$ cat src/rtl/md_pkg.sv
// Shared muldiv definitions: decode command type, muldiv OP encodings and helpers.
package md_pkg;

    // Decode-stage muldiv command as delivered by the instruction decoder.
    typedef enum logic [2:0] {
        MD_NOP  = 3'd0,
        MD_MUL  = 3'd1,
        MD_MAD  = 3'd2,
        MD_MTLO = 3'd3,
        MD_MTHI = 3'd4,
        MD_DIV  = 3'd5,
        MD_MFLO = 3'd6,
        MD_MFHI = 3'd7
    } md_cmd_t;

    // OP field encodings understood by the muldiv unit.
    localparam logic [2:0] OP_MUL  = 3'b000;
    localparam logic [2:0] OP_MAD  = 3'b001;
    localparam logic [2:0] OP_MTLO = 3'b010;
    localparam logic [2:0] OP_MTHI = 3'b110;
    localparam logic [2:0] OP_DIV  = 3'b011;

    // Translate a decode command into the muldiv OP field (non-write commands map to MUL).
    function automatic logic [2:0] md_cmd_to_op(input md_cmd_t cmd);
        logic [2:0] op;
        case (cmd)
            MD_MUL:  op = OP_MUL;
            MD_MAD:  op = OP_MAD;
            MD_MTLO: op = OP_MTLO;
            MD_MTHI: op = OP_MTHI;
            MD_DIV:  op = OP_DIV;
            default: op = OP_MUL;
        endcase
        return op;
    endfunction

    // Commands that change HI/LO and therefore need an issue slot.
    function automatic logic md_is_write(input md_cmd_t cmd);
        return (cmd == MD_MUL) || (cmd == MD_MAD) || (cmd == MD_MTLO) ||
               (cmd == MD_MTHI) || (cmd == MD_DIV);
    endfunction

    // Commands that only read HI/LO.
    function automatic logic md_is_read(input md_cmd_t cmd);
        return (cmd == MD_MFLO) || (cmd == MD_MFHI);
    endfunction

endpackage

$ cat src/rtl/md_pend_buf.sv
// One-entry pending buffer for a muldiv write op that could not issue immediately.
module md_pend_buf
    import md_pkg::*;
#(
    parameter int W = 32
) (
    input  logic         clk,
    input  logic         rst_n,
    input  logic         load_i,
    input  logic         unload_i,
    input  md_cmd_t      cmd_i,
    input  logic [W-1:0] a_i,
    input  logic [W-1:0] b_i,
    output logic         full_o,
    output md_cmd_t      cmd_o,
    output logic [W-1:0] a_o,
    output logic [W-1:0] b_o
);

    localparam logic [0:0] ST_EMPTY = 1'b0;
    localparam logic [0:0] ST_FULL  = 1'b1;

    logic [0:0]   state_q, state_d;
    md_cmd_t      cmd_q;
    logic [W-1:0] a_q, b_q;

    // A load always leaves the entry occupied, even when the old op drains in the same cycle.
    always_comb begin
        state_d = state_q;
        if (load_i) begin
            state_d = ST_FULL;
        end else if (unload_i) begin
            state_d = ST_EMPTY;
        end
    end

    // State and payload registers; reset drops whatever op was waiting.
    always_ff @(posedge clk or negedge rst_n) begin
        if (!rst_n) begin
            state_q <= ST_EMPTY;
            cmd_q   <= MD_NOP;
            a_q     <= '0;
            b_q     <= '0;
        end else begin
            state_q <= state_d;
            if (load_i) begin
                cmd_q <= cmd_i;
                a_q   <= a_i;
                b_q   <= b_i;
            end
        end
    end

    assign full_o = (state_q == ST_FULL);
    assign cmd_o  = cmd_q;
    assign a_o    = a_q;
    assign b_o    = b_q;

endmodule

$ cat src/rtl/muldiv_issue.sv
// Issue control between the decode stage and the multi-cycle muldiv unit.
module muldiv_issue
    import md_pkg::*;
#(
    parameter int W = 32
) (
    input  logic         clk,
    input  logic         rst_n,
    input  logic         id_valid_i,
    input  logic [2:0]   id_cmd_i,
    input  logic [W-1:0] id_a_i,
    input  logic [W-1:0] id_b_i,
    input  logic         flush_i,
    input  logic         md_busy_i,
    output logic         md_en_o,
    output logic [2:0]   md_op_o,
    output logic [W-1:0] md_a_o,
    output logic [W-1:0] md_b_o,
    output logic         stall_o,
    output logic         rd_valid_o,
    output logic         rd_hi_o,
    output logic [15:0]  stall_cnt_o
);

    md_cmd_t      idCmd;
    logic         idLive, idWrite, idRead;
    logic         shadow_q, shadow_d;
    logic [15:0]  stallCnt_q, stallCnt_d;
    logic         unitFree;
    logic         bufFull, bufLoad, issueBuf, issueId;
    logic         stallNow, rdValidNow;
    md_cmd_t      bufCmd;
    logic [W-1:0] bufA, bufB;

    // A flushed or reset-time decode op is treated exactly like a bubble.
    assign idCmd    = md_cmd_t'(id_cmd_i);
    assign idLive   = id_valid_i && !flush_i && rst_n;
    assign idWrite  = idLive && md_is_write(idCmd);
    assign idRead   = idLive && md_is_read(idCmd);
    assign unitFree = !md_busy_i && !shadow_q;

    md_pend_buf #(.W(W)) u_pend_buf (
        .clk      (clk),
        .rst_n    (rst_n),
        .load_i   (bufLoad),
        .unload_i (issueBuf),
        .cmd_i    (idCmd),
        .a_i      (id_a_i),
        .b_i      (id_b_i),
        .full_o   (bufFull),
        .cmd_o    (bufCmd),
        .a_o      (bufA),
        .b_o      (bufB)
    );

    // Issue arbitration: the older buffered op always wins the slot; reads wait for a drained, idle unit.
    always_comb begin
        issueBuf   = 1'b0;
        issueId    = 1'b0;
        bufLoad    = 1'b0;
        stallNow   = 1'b0;
        rdValidNow = 1'b0;
        if (bufFull) begin
            if (unitFree) begin
                issueBuf = 1'b1;
                bufLoad  = idWrite;
            end
            stallNow = idRead || (idWrite && !unitFree);
        end else begin
            if (idWrite) begin
                if (unitFree) begin
                    issueId = 1'b1;
                end else begin
                    bufLoad = 1'b1;
                end
            end
            if (idRead) begin
                if (unitFree) begin
                    rdValidNow = 1'b1;
                end else begin
                    stallNow = 1'b1;
                end
            end
        end
    end

    // Muldiv request mux; operands are forced to zero when nothing issues so they never carry X.
    always_comb begin
        md_op_o = '0;
        md_a_o  = '0;
        md_b_o  = '0;
        if (issueBuf) begin
            md_op_o = md_cmd_to_op(bufCmd);
            md_a_o  = bufA;
            md_b_o  = bufB;
        end else if (issueId) begin
            md_op_o = md_cmd_to_op(idCmd);
            md_a_o  = id_a_i;
            md_b_o  = id_b_i;
        end
    end

    assign md_en_o    = issueBuf || issueId;
    assign stall_o    = stallNow;
    assign rd_valid_o = rdValidNow;
    assign rd_hi_o    = rdValidNow && (idCmd == MD_MFHI);

    // Next-state for the post-issue shadow and the saturating stall counter.
    always_comb begin
        shadow_d   = md_en_o;
        stallCnt_d = stallCnt_q;
        if (stallNow && (stallCnt_q != 16'hFFFF)) begin
            stallCnt_d = stallCnt_q + 16'd1;
        end
    end

    // Shadow covers the cycle before muldiv reflects a new op on BUSY.
    always_ff @(posedge clk or negedge rst_n) begin
        if (!rst_n) begin
            shadow_q   <= 1'b0;
            stallCnt_q <= '0;
        end else begin
            shadow_q   <= shadow_d;
            stallCnt_q <= stallCnt_d;
        end
    end

    assign stall_cnt_o = stallCnt_q;

endmodule

$ cat config.mk
export PLATFORM = ihp-sg13g2
export DESIGN_NAME = muldiv_issue
export DESIGN_NICKNAME = d
export VERILOG_FILES = /design/src/rtl/md_pkg.sv /design/src/rtl/md_pend_buf.sv /design/src/rtl/muldiv_issue.sv
export SDC_FILE = /design/constraint.sdc
export NUM_CORES = 1
export LEC_CHECK = 0
export BUFFER_PORTS_ARGS = -buffer_cell sg13g2_buf_1
export CAP_MARGIN = 20
export CORE_MARGIN = 25
export CORE_UTILIZATION = 40
export CTS_CLUSTER_DIAMETER = 50
export DETAILED_ROUTE_END_ITERATION = 6
export PLACE_DENSITY = 0.77
export SLEW_MARGIN = 20
export SYNTH_ARGS = -nofsm -noshare
export SYNTH_HDL_FRONTEND = slang
export SYNTH_SLANG_ARGS = --single-unit
$ cat constraint.sdc
create_clock -name clk -period 1.1 [get_ports clk]
set_input_delay 0.055 -clock clk [delete_from_list [all_inputs] [get_ports clk]]
set_output_delay 0.055 -clock clk [all_outputs]
set_load 0.005 [all_outputs]
======== After elaboration in Yosys (flattened, before gate mapping) ========
Index checks and enable logic that the tools add are counted.
word-level totals
  bits in registers ....................... 85
  input port bits ......................... 72
  output and inout bits ................... 87
cells by class
  muxes and demuxes ....................... 22
  add/subtract/negate cells ............... 1
  reduce and logical (&&, ||, !) cells .... 20
  equal/unequal tests ..................... 12
operators by type and width
  operator                 count
  $mux W32                 4
  $pmux W3 S4              2
  $eq A3 B3 Y1 const B     6
  $add A16 B1 Y16 const B  1
  $ne A16 B16 Y1 const B   1
  $mux W1                  14
  $eq A3 B2 Y1 const B     4
  $logic_and A1 B1 Y1      8
  $logic_or A1 B1 Y1       7
  $mux W3                  2
  $logic_not A1 Y1         4
  $eq A3 B1 Y1 const B     1
  $reduce_bool A2 Y1       1

======== Depth between registers and ports, before layout ========
Gate-level depths: netlist of run 1.
  depth in word-level cells ............... 10
  gate-level depth with buffers ........... 9

======== Modules after synthesis ========
A second synthesis of run 1 with hierarchy kept.
unflattened totals
  cell total of the unflattened synthesis .. 389
  area total of the unflattened synthesis .. 7,726.9 sq um
modules (own cells, without submodules)
  module        area each (sq um)  cells an instance  times used
  md_pend_buf   4,855.3            145                1
  muldiv_issue  2,871.6            244                1

======== Worst setup path after synthesis of run 1 ========
OpenSTA, ideal clock, no wires.
  path type ............................... flip-flop to flip-flop
  start ................................... register stallCnt_q[0] (netlist: stall_cnt_o[0])
  end ..................................... register stallCnt_q[10] (netlist: stall_cnt_o[10])
  setup time .............................. 0.123 ns
  data arrival time ....................... 0.987 ns
  slack ................................... -0.010 ns
  path buffers ............................ 1
  period minus slack after synthesis ...... 1.110 ns
  stages on the path, launching flop included .. 7
  path through ............................ dfrbpq_1 and4_1 nand4_1 a221oi_1 buf_4 nand4_1 xnor2_1
on the way
  cells in the longest elaborated chain, start to end .. 2
RTL lines
  what                                                                     RTL line             source
  from (decl)                                                              muldiv_issue.sv:28   logic [15:0] stallCnt_q, stallCnt_d;
  from (signal assigned)                                                   muldiv_issue.sv:124  stallCnt_q <= stallCnt_d;
  parallel branches: the longest is 2 deep, another holds $add A16 B1 Y16  --
Parallel ways; which one is timed is not known.
A chain may end at the register's enable or synchronous reset.

======== Final worst setup path of run 1 ========
  start ................................... register shadow_q
  end ..................................... output port md_b_o[0]
on the way
  cells in the longest elaborated chain, start to end .. 7
RTL lines
  what                     RTL line                                source
  from (decl)              muldiv_issue.sv:27                      logic shadow_q, shadow_d;
  from (signal assigned)   muldiv_issue.sv:123                     shadow_q <= shadow_d;
  $logic_not A1 Y1 (*)     muldiv_issue.sv:40                      assign unitFree = !md_busy_i && !shadow_q;
  $logic_and A1 B1 Y1 (*)  muldiv_issue.sv:40
  $mux W1 (*)              muldiv_issue.sv:64, muldiv_issue.sv:71
  $mux W1                  muldiv_issue.sv:70                      if (idWrite) begin
  $mux W1                  muldiv_issue.sv:63                      if (bufFull) begin
  $mux W32                 muldiv_issue.sv:96                      end else if (issueId) begin
  $mux W32 (*)             muldiv_issue.sv:92                      if (issueBuf) begin
  to (decl)                muldiv_issue.sv:18                      output logic [W-1:0] md_b_o,
Mark *: on every way between the ends. The rest lies on a longest branch, timed or not.

==> impl_results.md, run 1 <==
* Status: finished with violations
* Failing checks: max-fanout violations, negative setup slack
* GRT Resource Usage Total at 7.52%
* Final HPWL DP at 14.9 mm
* Die X at 189 microns
* Post-detailed-route count of antenna-violating nets at 0
* Synth Flop Type: dfrbpq_1
* Site Rows at 36
* Worst path top cell family by delay: simple AND/OR/NAND/NOR gates
* Final WS setup at -0.199 ns
* Drt first-iter violations at 234
* Synth top area share at 53.8%
* Hold WS at 0.108 ns
* Cell mode on critical path: buf_2
* Reg2Reg Capture Point: stall_cnt_o[12]$_DFFE_PN0P_
* Cell count along the critical path at 8
* Routability cong. at 0.580
* Die height at 189 microns
* Slew @ Worst Pin at 0.239 ns
* CP Capture Type: output port
* GRT overflow at 0
* Critical Path Sink: md_b_o[0]
* Net count, final at 778
* Hold Vio Cnt, Final at 0
* Finished Layout Cells at 715
* Total design power at 9.65 mW
* Register area share after synthesis at 53.8%
* Clk sinks at 85
* Mapped cell area at 7750 sq um
* Die area at 35800 sq um
* Slew headroom at 90.5%
* Most common cell after layout, fill and taps aside: buf_1
* Clock-pin slew on the worst setup and hold paths at 0.03 ns
* Syn Nets at 473
* DRC viols at 0
* CTS tree: built
* Pre-antenna DRT Iters at 5
* Post-synth top area cell: dfrbpq_1
* Worst path slowest cell: dfrbpq_2
* Wire per inst at 29.5 microns
* Clock skew at 0.00699 ns
* CTS max path bufs at 2
* Placed Cells at 607
* Largest net degree at the start of global routing at 17
* IO Port Bufs at 158
* CTS Buf Count at 17
* Ports at 159
* Share of layout cells above drive strength 1 at 21.5%
* WS Path Type: reg -> out
* Worst EP arrival at 1.24 ns
* CP required at 1.04 ns
* Final WL at 21.1 mm
* Critical path buffers and inverters at 4
* CTS root buffer: buf_8
* RSZ-0062 raised after global routing: true
* Highest clock rate at 0.770 GHz
* #FFs+latches synth at 85
* Synth warn at 1
* Number of tapcells at 0
* H-tree depth at 4
* Vias in the first global route at 4171
* Vias/cell at 5.75
* Worst-path fanout max at 7
* Diodes inserted at 0
* Worst r2r path cells at 8
* Max-cap violations at 0
* Setup crit start: shadow_q$_DFF_PN0_
* Startpoint types: flip-flop
* Critical-path cell list: or2_1, nor2_1, and2_2, buf_8, buf_2, a22oi_1, inv_1, buf_2
* Max-fanout violation count at 1
* First-pass GRT wire length at 30.3 mm
* Gate Count Post-Synth at 401
* Setup violators final at 127
* Fillers at 872
* Worst VDD drop at 12300 uV
* Min-delay worst type: in -> reg
* Leak Pwr at 549 nW
* Area grow syn2layout at 56.7%
* Clock latency on the worst-skew pair at 0.29 ns
* Antenna violations before repair at 0
* Initial Util at 41.1%
* Most frequent cells in the layout: buf_1 (135), dfrbpq_1 (83), buf_2 (78)
* Synth area leaders: dfrbpq_1 (54%), mux2_1 (16%), a22oi_1 (9.1%)
* FF-to-FF Start: u_pend_buf.full_o$_DFFE_PN0P_
* Vias after detailed routing at 4114
* Max-slew violations at 0
* Avg Inst Size Synth at 19.3 sq um
* Netlist cell types at 31
* Final period util at 118%
* Cell Pwr Density at 795 nW/um^2
* Setup tns final at -13.47 ns
* Final critical-path required period at 1.30 ns
* Core area at 18900 sq um
* Worst path max stage delay at 0.18 ns
* R2R setup slack at -0.16 ns
## metal layers
metal | up-vias | track usage [%] | part of all wire (%) | wire length [microns]
Metal1 | 2085 | - | - | -
Metal2 | 1910 | 20.2 | 57 | 12000
Metal3 | 119 | 10.9 | 40 | 8520
Metal4 | 0 | 0.0371 | 2.7 | 578
Metal5 | - | 0 | 0 | 0
## synthesized netlist by cell type (3+ instances only)
cell type	instances
nand4_1	7
inv_1	65
buf_8	7
buf_4	3
and3_1	3
and2_1	8
dfrbpq_1	85
nand3_1	6
nor2_1	10
a22oi_1	65
mux2_1	70
buf_1	8
a21oi_1	8
nand2_1	8
xnor2_1	8
o21ai_1	5
and4_1	3
buf_2	13
## worst min-delay path: cells and delay by family
family / cells / cell delay [ns]
buffers and inverters: 2 / 0.20
multiplexers: 1 / 0.11
## state kept, by name, indices dropped and copies added, names as in the netlist
| name | count |
|---|---|
| u_pend_buf.a_o | 32 |
| u_pend_buf.cmd_o | 3 |
| shadow_q | 1 |
| stall_cnt_o | 16 |
| u_pend_buf.full_o | 1 |
| u_pend_buf.b_o | 32 |
## worst min-delay path by stage
stage,slack [ns],to,depth (start not counted),startpoint
after CTS,0.09,u_pend_buf.cmd_o[1]$_DFFE_PN0P_,3,id_cmd_i[1]
after floorplan,0.15,shadow_q$_DFF_PN0_,0,rst_n
after detailed placement,0.26,u_pend_buf.a_o[2]$_DFFE_PN0P_,2,id_a_i[2]
final,0.11,u_pend_buf.cmd_o[1]$_DFFE_PN0P_,3,id_cmd_i[1]
after global placement,0.26,u_pend_buf.b_o[2]$_DFFE_PN0P_,2,id_b_i[2]
after global routing,0.1,u_pend_buf.cmd_o[1]$_DFFE_PN0P_,3,id_cmd_i[1]
## logic make-up after synthesis
logic type	after synthesis	share of synthesized area, %
DFF	85	53.8
buffers and inverters	97	9.67
and+or+nand+nor	59	7.33
AOI/OAI and AO/OA	80	11.0
xor gates and xnor gates	10	1.87
muxes	70	16.4
## layout make-up
class / instances / area [sq um] / area share (%)
multi-input cells: 219 / 2900 / 23.8
inverters: 66 / 365 / 3.00
flip-flops and latches: 85 / 4170 / 34.3
clock inverters: 11 / 59.9 / 0.493
repair buffers: 317 / 3910 / 32.2
clock buffers: 17 / 749 / 6.17
## stage by stage
stage | util [%] | cell area (sq um) | setup WS (ns)
2_1_floorplan | - | 7750 | 0.00783
3_3_place_gp | 49.6 | 9360 | -0.0641
3_5_place_dp | 49.6 | 9360 | -0.0874
4_1_cts | 61.8 | 11700 | -0.198
5_1_grt | 64.3 | 12100 | -0.305
6_report | 64.3 | 12100 | -0.199
## where the power goes
group | switching, mW | internal [mW]
Combinational | 0.385 | 0.696
Clock | 0.971 | 2.20
Sequential | 0.265 | 5.13
## what timing repair did
action,4_1_cts,5_1_grt
hold endpoints to repair,64,0
setup buffers,9,11
setup endpoints to repair,132,152
cloned,0,0
pin swaps,58,11
hold buffers,64,0
gates resized for setup,106,45
Note: power is estimated with default switching activity, not from simulation.
==> run 2: changes to the inputs <==
SYNTH_HIERARCHICAL = 1   (was unset)
==> impl_results.md, run 2 <==
* Status: finished with violations
* Failing checks: max-fanout violations, negative setup slack
* IO Port Bufs at 158 (unchanged)
* Clock skew at 0.00390 ns (-0.00308 ns)
* Die area at 35700 sq um (-0.18%)
* Final WL at 20.6 mm (-2.5%)
* Worst-path fanout max at 7 (unchanged)
* Synth top area share at 53.9% (+0.14 points)
* Synth Flop Type: dfrbpq_1
* Setup violators final at 152 (+20%)
* Final period util at 120% (+2.2 points)
* H-tree depth at 4 (unchanged)
* Max-fanout violation count at 1 (unchanged)
* Cell Pwr Density at 917 nW/um^2 (+15%)
* Clk sinks at 85 (unchanged)
* Max-slew violations at 0 (unchanged)
* CTS root buffer: buf_4
* Syn Nets at 461 (-2.5%)
* Hold WS at 0.0894 ns (-0.0186 ns)
* Site Rows at 36 (unchanged)
* Setup crit start: u_pend_buf/full_o$_DFFE_PN0P_
* CTS Buf Count at 17 (unchanged)
* RSZ-0062 raised after global routing: true
* Min-delay src: id_cmd_i[0]
* Gate Count Post-Synth at 389 (-3.0%)
* Share of layout cells above drive strength 1 at 22.8% (+1.2 points)
* CTS max path bufs at 2 (unchanged)
* Number of tapcells at 0 (unchanged)
* Pre-antenna DRT Iters at 4 (-1)
* Slew @ Worst Pin at 0.298 ns (+0.0585 ns)
* Worst VDD drop at 29800 uV (+140%)
* Setup tns final at -16.32 ns (-2.85 ns)
* GRT Resource Usage Total at 7.55% (+0.024 points)
* Synth warn at 4 (+3)
* DR WL Metal4 at 756 microns (+31%)
* Most common cell after layout, fill and taps aside: buf_1
* Hold Vio Cnt, Final at 0 (unchanged)
* Die height at 189 microns (about the same)
* Internal power at 8.67 mW (+8.0%)
* Pre-CTS setup slack at -0.126 ns (-0.0388 ns)
* CP required at 1.04 ns (about the same)
* Switching Share at 20.7% (+3.9 points)
* Area grow syn2layout at 54.2%
* Sequential power share at 58.3% (+2.4 points)
* GRT overflow at 0 (unchanged)
* Max Used Layer: Metal4
* Vias after detailed routing at 4141 (+0.66%)
* Die X at 189 microns (about the same)
* Startpoint types: flip-flop
* Net Sw Power at 2.26 mW (+40%)
* Worst EP arrival at 1.27 ns (+0.03 ns)
* Final WS setup at -0.223 ns (-0.0241 ns)
* Core area at 18800 sq um (-0.35%)
* Most instantiated cells after synthesis: dfrbpq_1 (85), inv_1 (72), a22oi_1 (65)
* Top-count cell post-synth: dfrbpq_1
* Fillers at 860 (-1.4%)
* Diodes inserted at 0 (unchanged)
* First-pass GRT wire length at 30.6 mm (+0.85%)
* Wire per inst at 28.0 microns (-5.1%)
* Leak Pwr at 561 nW (+2.1%)
* Synth area leaders: dfrbpq_1 (54%), mux2_1 (14%), a22oi_1 (9.1%)
* Register area share after synthesis at 53.9% (+0.14 points)
* Final critical-path required period at 1.32 ns (+0.0241 ns)
* CTS tree: built
* CP Capture Type: output port
* FF-to-FF Start: u_pend_buf/full_o$_DFFE_PN0P_
* Routability cong. at 0.573 (-1.2%)
* Avg Inst Size Synth at 19.9 sq um (+2.8%)
* Placed Cells at 614 (+1.2%)
* Clock power frac at 18.2% (-15 points)
* Netlist cell types at 29 (-6.5%)
* Metal2 WL at 11.3 mm (-6.2%)
* DRC viols at 0 (unchanged)
* Vias/cell at 5.64 (-1.9%)
* Most frequent cells in the layout: buf_1 (153), buf_2 (82), inv_1 (81)
* Post-synth top area cell: dfrbpq_1
* Mapped cell area at 7730 sq um (-0.26%)
* Net count, final at 793 (+1.9%)
* Slew headroom at 88.1% (-2.3 points)
* Min-delay worst type: in -> reg
* Post-detailed-route count of antenna-violating nets at 0 (unchanged)
* Final HPWL DP at 14.9 mm (-0.32%)
* Antenna violations before repair at 0 (unchanged)
* Logic gate share of total power at 23.5% (+12 points)
* Finished Layout Cells at 734 (+2.7%)
* Largest net degree at the start of global routing at 17 (unchanged)
* Clock-pin slew on the worst setup and hold paths at 0.04 ns (about the same)
* Clock latency on the worst-skew pair at 0.34 ns (+0.05 ns)
* Ports at 159 (unchanged)
* Drt first-iter violations at 266 (+14%)
* Max-cap violations at 0 (unchanged)
* Initial Util at 41.1% (about the same)
* #FFs+latches synth at 85 (unchanged)
* WS Path Type: reg -> out
* Vias in the first global route at 4272 (+2.4%)
* Metal3 wire length at 8.55 mm (+0.39%)
* Highest clock rate at 0.756 GHz (-1.8%)
==> run 2: final cells by class <==
class                      instances  area, sq um  share of cell area, %
inverter                          72          396                   3.32
multi-input combinational        209         2790                   23.4
sequential                        85         4170                   35.0
clock buffer                      21          421                   3.53
clock inverter                    11         59.9                  0.502
timing repair buffer             336         4080                   34.2
==> run 2: final timing paths <==
kind                                                   end  cells past startpoint  slack [ns]
max in group asynchronous    u_pend_buf/b_o[0]$_DFFE_PN0P_                      5        0.25
min in group asynchronous  u_pend_buf/cmd_o[2]$_DFFE_PN0P_                      3        0.25
min reg2reg                    stall_cnt_o[13]$_DFFE_PN0P_                      1        0.30
max reg2reg                    stall_cnt_o[13]$_DFFE_PN0P_                      8       -0.18
min                        u_pend_buf/cmd_o[0]$_DFFE_PN0P_                      3        0.09
max                                              md_b_o[7]                      8       -0.22
==> run 2: cell families (layout without fill, tap and decap cells) <==
kind of cell / count (synthesis) / after routing / share of synthesized area, %
flops: 85 / 85 / 53.9
buf+inv: 95 / 440 / 10.4
compound gates: 77 / 77 / 10.7
simple gates: 51 / 51 / 6.43
mux: 68 / 68 / 16.2
xor+xnor: 13 / 13 / 2.44
==> run 2: routing by layer <==
layer	global-route usage [%]	vias to the layer above
Metal1	-	2111
Metal2	19.4	1913
Metal3	11.5	117
Metal4	0.173	0
Metal5	0	-
==> run 2: per-stage QoR <==
| stage | area, sq um | power (mW) | util, % |
|---|---|---|---|
| global placement | 9420 | 8.27 | 50.1 |
| global route | 11900 | 11.4 | 63.4 |
| detailed placement | 9420 | 8.38 | 50.1 |
| finish | 11900 | 10.9 | 63.4 |
| floorplan | 7760 | 7.50 | - |
| CTS | 11300 | 10.7 | 60.3 |
==> run 2: worst max-delay path, cell delays in order (launching register included) <==
cell and delay [ns]:
dfrbpq_2 0.20, buf_8 0.08, nor3_2 0.09, and2_2 0.17
buf_8 0.12, buf_2 0.08, a22oi_1 0.06, inv_1 0.05
buf_2 0.09
==> run 2: power by group through the flow <==
| stage | clock network (mW) | logic [mW] | registers (mW) |
|---|---|---|---|
| after floorplan | 0 | 1.24 | 6.26 |
| final | 1.99 | 2.57 | 6.37 |
| after global placement | 0 | 1.92 | 6.35 |
| after global routing | 2.17 | 2.77 | 6.47 |
| after CTS | 2.06 | 2.32 | 6.35 |
| after detailed placement | 0 | 1.99 | 6.39 |
==> run 2: timing repair <==
action / CTS / global route
pin swaps: 28 / 7
endpoints found under the setup margin: 76 / 148
hold endpoints to repair: 64 / 0
resized for setup: 91 / 56
hold buffers: 64 / 0
cloned: 0 / 0
setup buffers: 17 / 20
==> run 3: changes to the inputs <==
CTS_BUF_LIST = sg13g2_buf_16   (was unset)
==> impl_results.md, run 3 (synthesis results as in run 2) <==
* GRT Resource Usage Total at 7.04% (-0.50 points)
* CP Capture Type: output port
* GR Util Metal3 at 11.2% (-0.29 points)
* Slew headroom at 88.8% (+0.71 points)
* Final HPWL DP at 14.9 mm (unchanged)
* Worst path max stage delay at 0.19 ns (about the same)
* RSZ-0062 raised after global routing: true
* Worst r2r path cells at 8 (unchanged)
* Hold Vio Cnt, Final at 0 (unchanged)
* Max-fanout violation count at 1 (unchanged)
* Die height at 189 microns (unchanged)
* Wire per inst at 28.9 microns (+3.1%)
* Final period util at 108% (-13 points)
* CTS tree: built
* H-tree depth at 4 (unchanged)
* IO Port Bufs at 158 (unchanged)
* Number of tapcells at 0 (unchanged)
* Area grow syn2layout at 43.0%
* First-pass GRT wire length at 28.2 mm (-7.7%)
* CTS root buffer: buf_16
* Worst-path fanout max at 7 (unchanged)
* Routability cong. at 0.573 (unchanged)
* Setup violators final at 106 (-30%)
* Pre-antenna DRT Iters at 4 (unchanged)
* Net count, final at 721 (-9.1%)
* DRC viols at 0 (unchanged)
* Worst VDD drop at 27000 uV (-9.4%)
* Setup tns final at -4.42 ns (+11.89 ns)
* Post-detailed-route count of antenna-violating nets at 0 (unchanged)
* GRT Metal2 Usage at 17.5% (-1.9 points)
* Max-cap violations at 0 (unchanged)
* Cell mode on critical path: buf_2
* Vias/cell at 5.74 (+1.8%)
* Busiest grt layer: Metal2
* Critical-path cell list: buf_2, nor3_2, and2_2, buf_16, buf_8, a22oi_1, inv_1, buf_2
* Final WL at 19.1 mm (-7.0%)
* Diodes inserted at 0 (unchanged)
* WS Path Type: reg -> out
* Max-slew violations at 0 (unchanged)
* Most common cell after layout, fill and taps aside: buf_1
* Worst path slowest cell: dfrbpq_2
* Vias in the first global route at 3929 (-8.0%)
* Hold_buf cts at 0 (-100%)
* Final critical-path required period at 1.18 ns (-0.139 ns)
* Highest clock rate at 0.845 GHz (+12%)
* Clock-pin slew on the worst setup and hold paths at 0.02 ns (-0.02 ns)
* Initial Util at 41.1% (unchanged)
* Drt first-iter violations at 218 (-18%)
* Min-delay worst type: in -> reg
* Die X at 189 microns (unchanged)
* CTS max path bufs at 2 (unchanged)
* Most frequent cells in the layout: buf_1 (141), buf_2 (86), inv_1 (85)
* Clock skew at 0.00479 ns (+0.000890 ns)
* CP required at 1.04 ns (about the same)
* Cell Pwr Density at 1080 nW/um^2 (+18%)
* Final WS setup at -0.0839 ns (+0.139 ns)
* Clk sinks at 85 (unchanged)
* Vias after detailed routing at 3803 (-8.2%)
* GRT overflow at 0 (unchanged)
* Status: finished with violations
* Die area at 35700 sq um (unchanged)
* Share of layout cells above drive strength 1 at 26.3% (+3.5 points)
* Ports at 159 (unchanged)
* CTS Buf Count at 17 (unchanged)
* Leak Pwr at 587 nW (+4.7%)
* Antenna violations before repair at 0 (unchanged)
* Clock latency on the worst-skew pair at 0.21 ns (-0.13 ns)
* Startpoint types: flip-flop
* Slew @ Worst Pin at 0.280 ns (-0.0177 ns)
* Worst EP arrival at 1.13 ns (-0.14 ns)
* Hold WS at 0.0452 ns (-0.0442 ns)
* Worst Hold Depth at 2 (-1)
* Largest net degree at the start of global routing at 17 (unchanged)
* Site Rows at 36 (unchanged)
* Core area at 18800 sq um (unchanged)
* Failing checks: max-fanout violations, negative setup slack
* Metal4 GRT Util at 0.124% (-0.049 points)
-- run 3: stage by stage --
step	instance area [sq um]	worst slack, ns	utilization [%]	total power [mW]	cells
floorplan	7760	-0.0105	-	7.50	389
global placement	9420	-0.0988	50.1	8.27	614
detailed placement	9420	-0.126	50.1	8.38	614
CTS	10600	-0.0886	56.5	11.9	659
global route	11100	-0.160	58.8	12.4	662
finish	11100	-0.0839	58.8	11.9	662
-- run 3: critical path, delay by kind of cell (launching register included) --
family / cells / cell delay [ns]
buf+inv: 5 / 0.39
flops: 1 / 0.19
compound gates: 1 / 0.07
simple gates: 2 / 0.27
-- run 3: per-layer routing --
metal | vias up | routed length (microns)
Metal1 | 1962 | -
Metal2 | 1742 | 10300
Metal3 | 99 | 8310
Metal4 | 0 | 538
Metal5 | - | 0
-- run 3: final cells by class --
| class | count | area, sq um |
|---|---|---|
| sequential | 85 | 4170 |
| clock inverter | 15 | 81.6 |
| fill | 965 | 7760 |
| multi-input combinational | 209 | 2810 |
| timing repair buffer | 264 | 2820 |
| clock buffer | 17 | 771 |
| inverter | 72 | 396 |
-- run 3: timing repair --
item	in CTS	in global routing
pin swaps	17	55
endpoints found under the setup margin	72	152
setup buffers	13	5
gates resized for setup	90	52
-- run 3: worst paths after layout --
path                                                     from                             end  slack [ns]
worst min-delay path                               id_a_i[20]  u_pend_buf/a_o[20]$_DFFE_PN0P_        0.05
min in group asynchronous                               rst_n  u_pend_buf/a_o[26]$_DFFE_PN0P_        0.37
worst max-delay path                       shadow_q$_DFF_PN0_                      md_b_o[13]       -0.08
max in group asynchronous                               rst_n  u_pend_buf/b_o[27]$_DFFE_PN0P_        0.14
worst max register to register  u_pend_buf/full_o$_DFFE_PN0P_     stall_cnt_o[12]$_DFFE_PN0P_       -0.08
worst min register to register    stall_cnt_o[13]$_DFFE_PN0P_     stall_cnt_o[13]$_DFFE_PN0P_        0.28
-- run 3: power breakdown --
| group | internal (mW) | switching [mW] | total, mW |
|---|---|---|---|
| Clock | 2.27 | 1.02 | 3.29 |
| Sequential | 5.91 | 0.462 | 6.37 |
| Combinational | 1.37 | 0.893 | 2.27 |
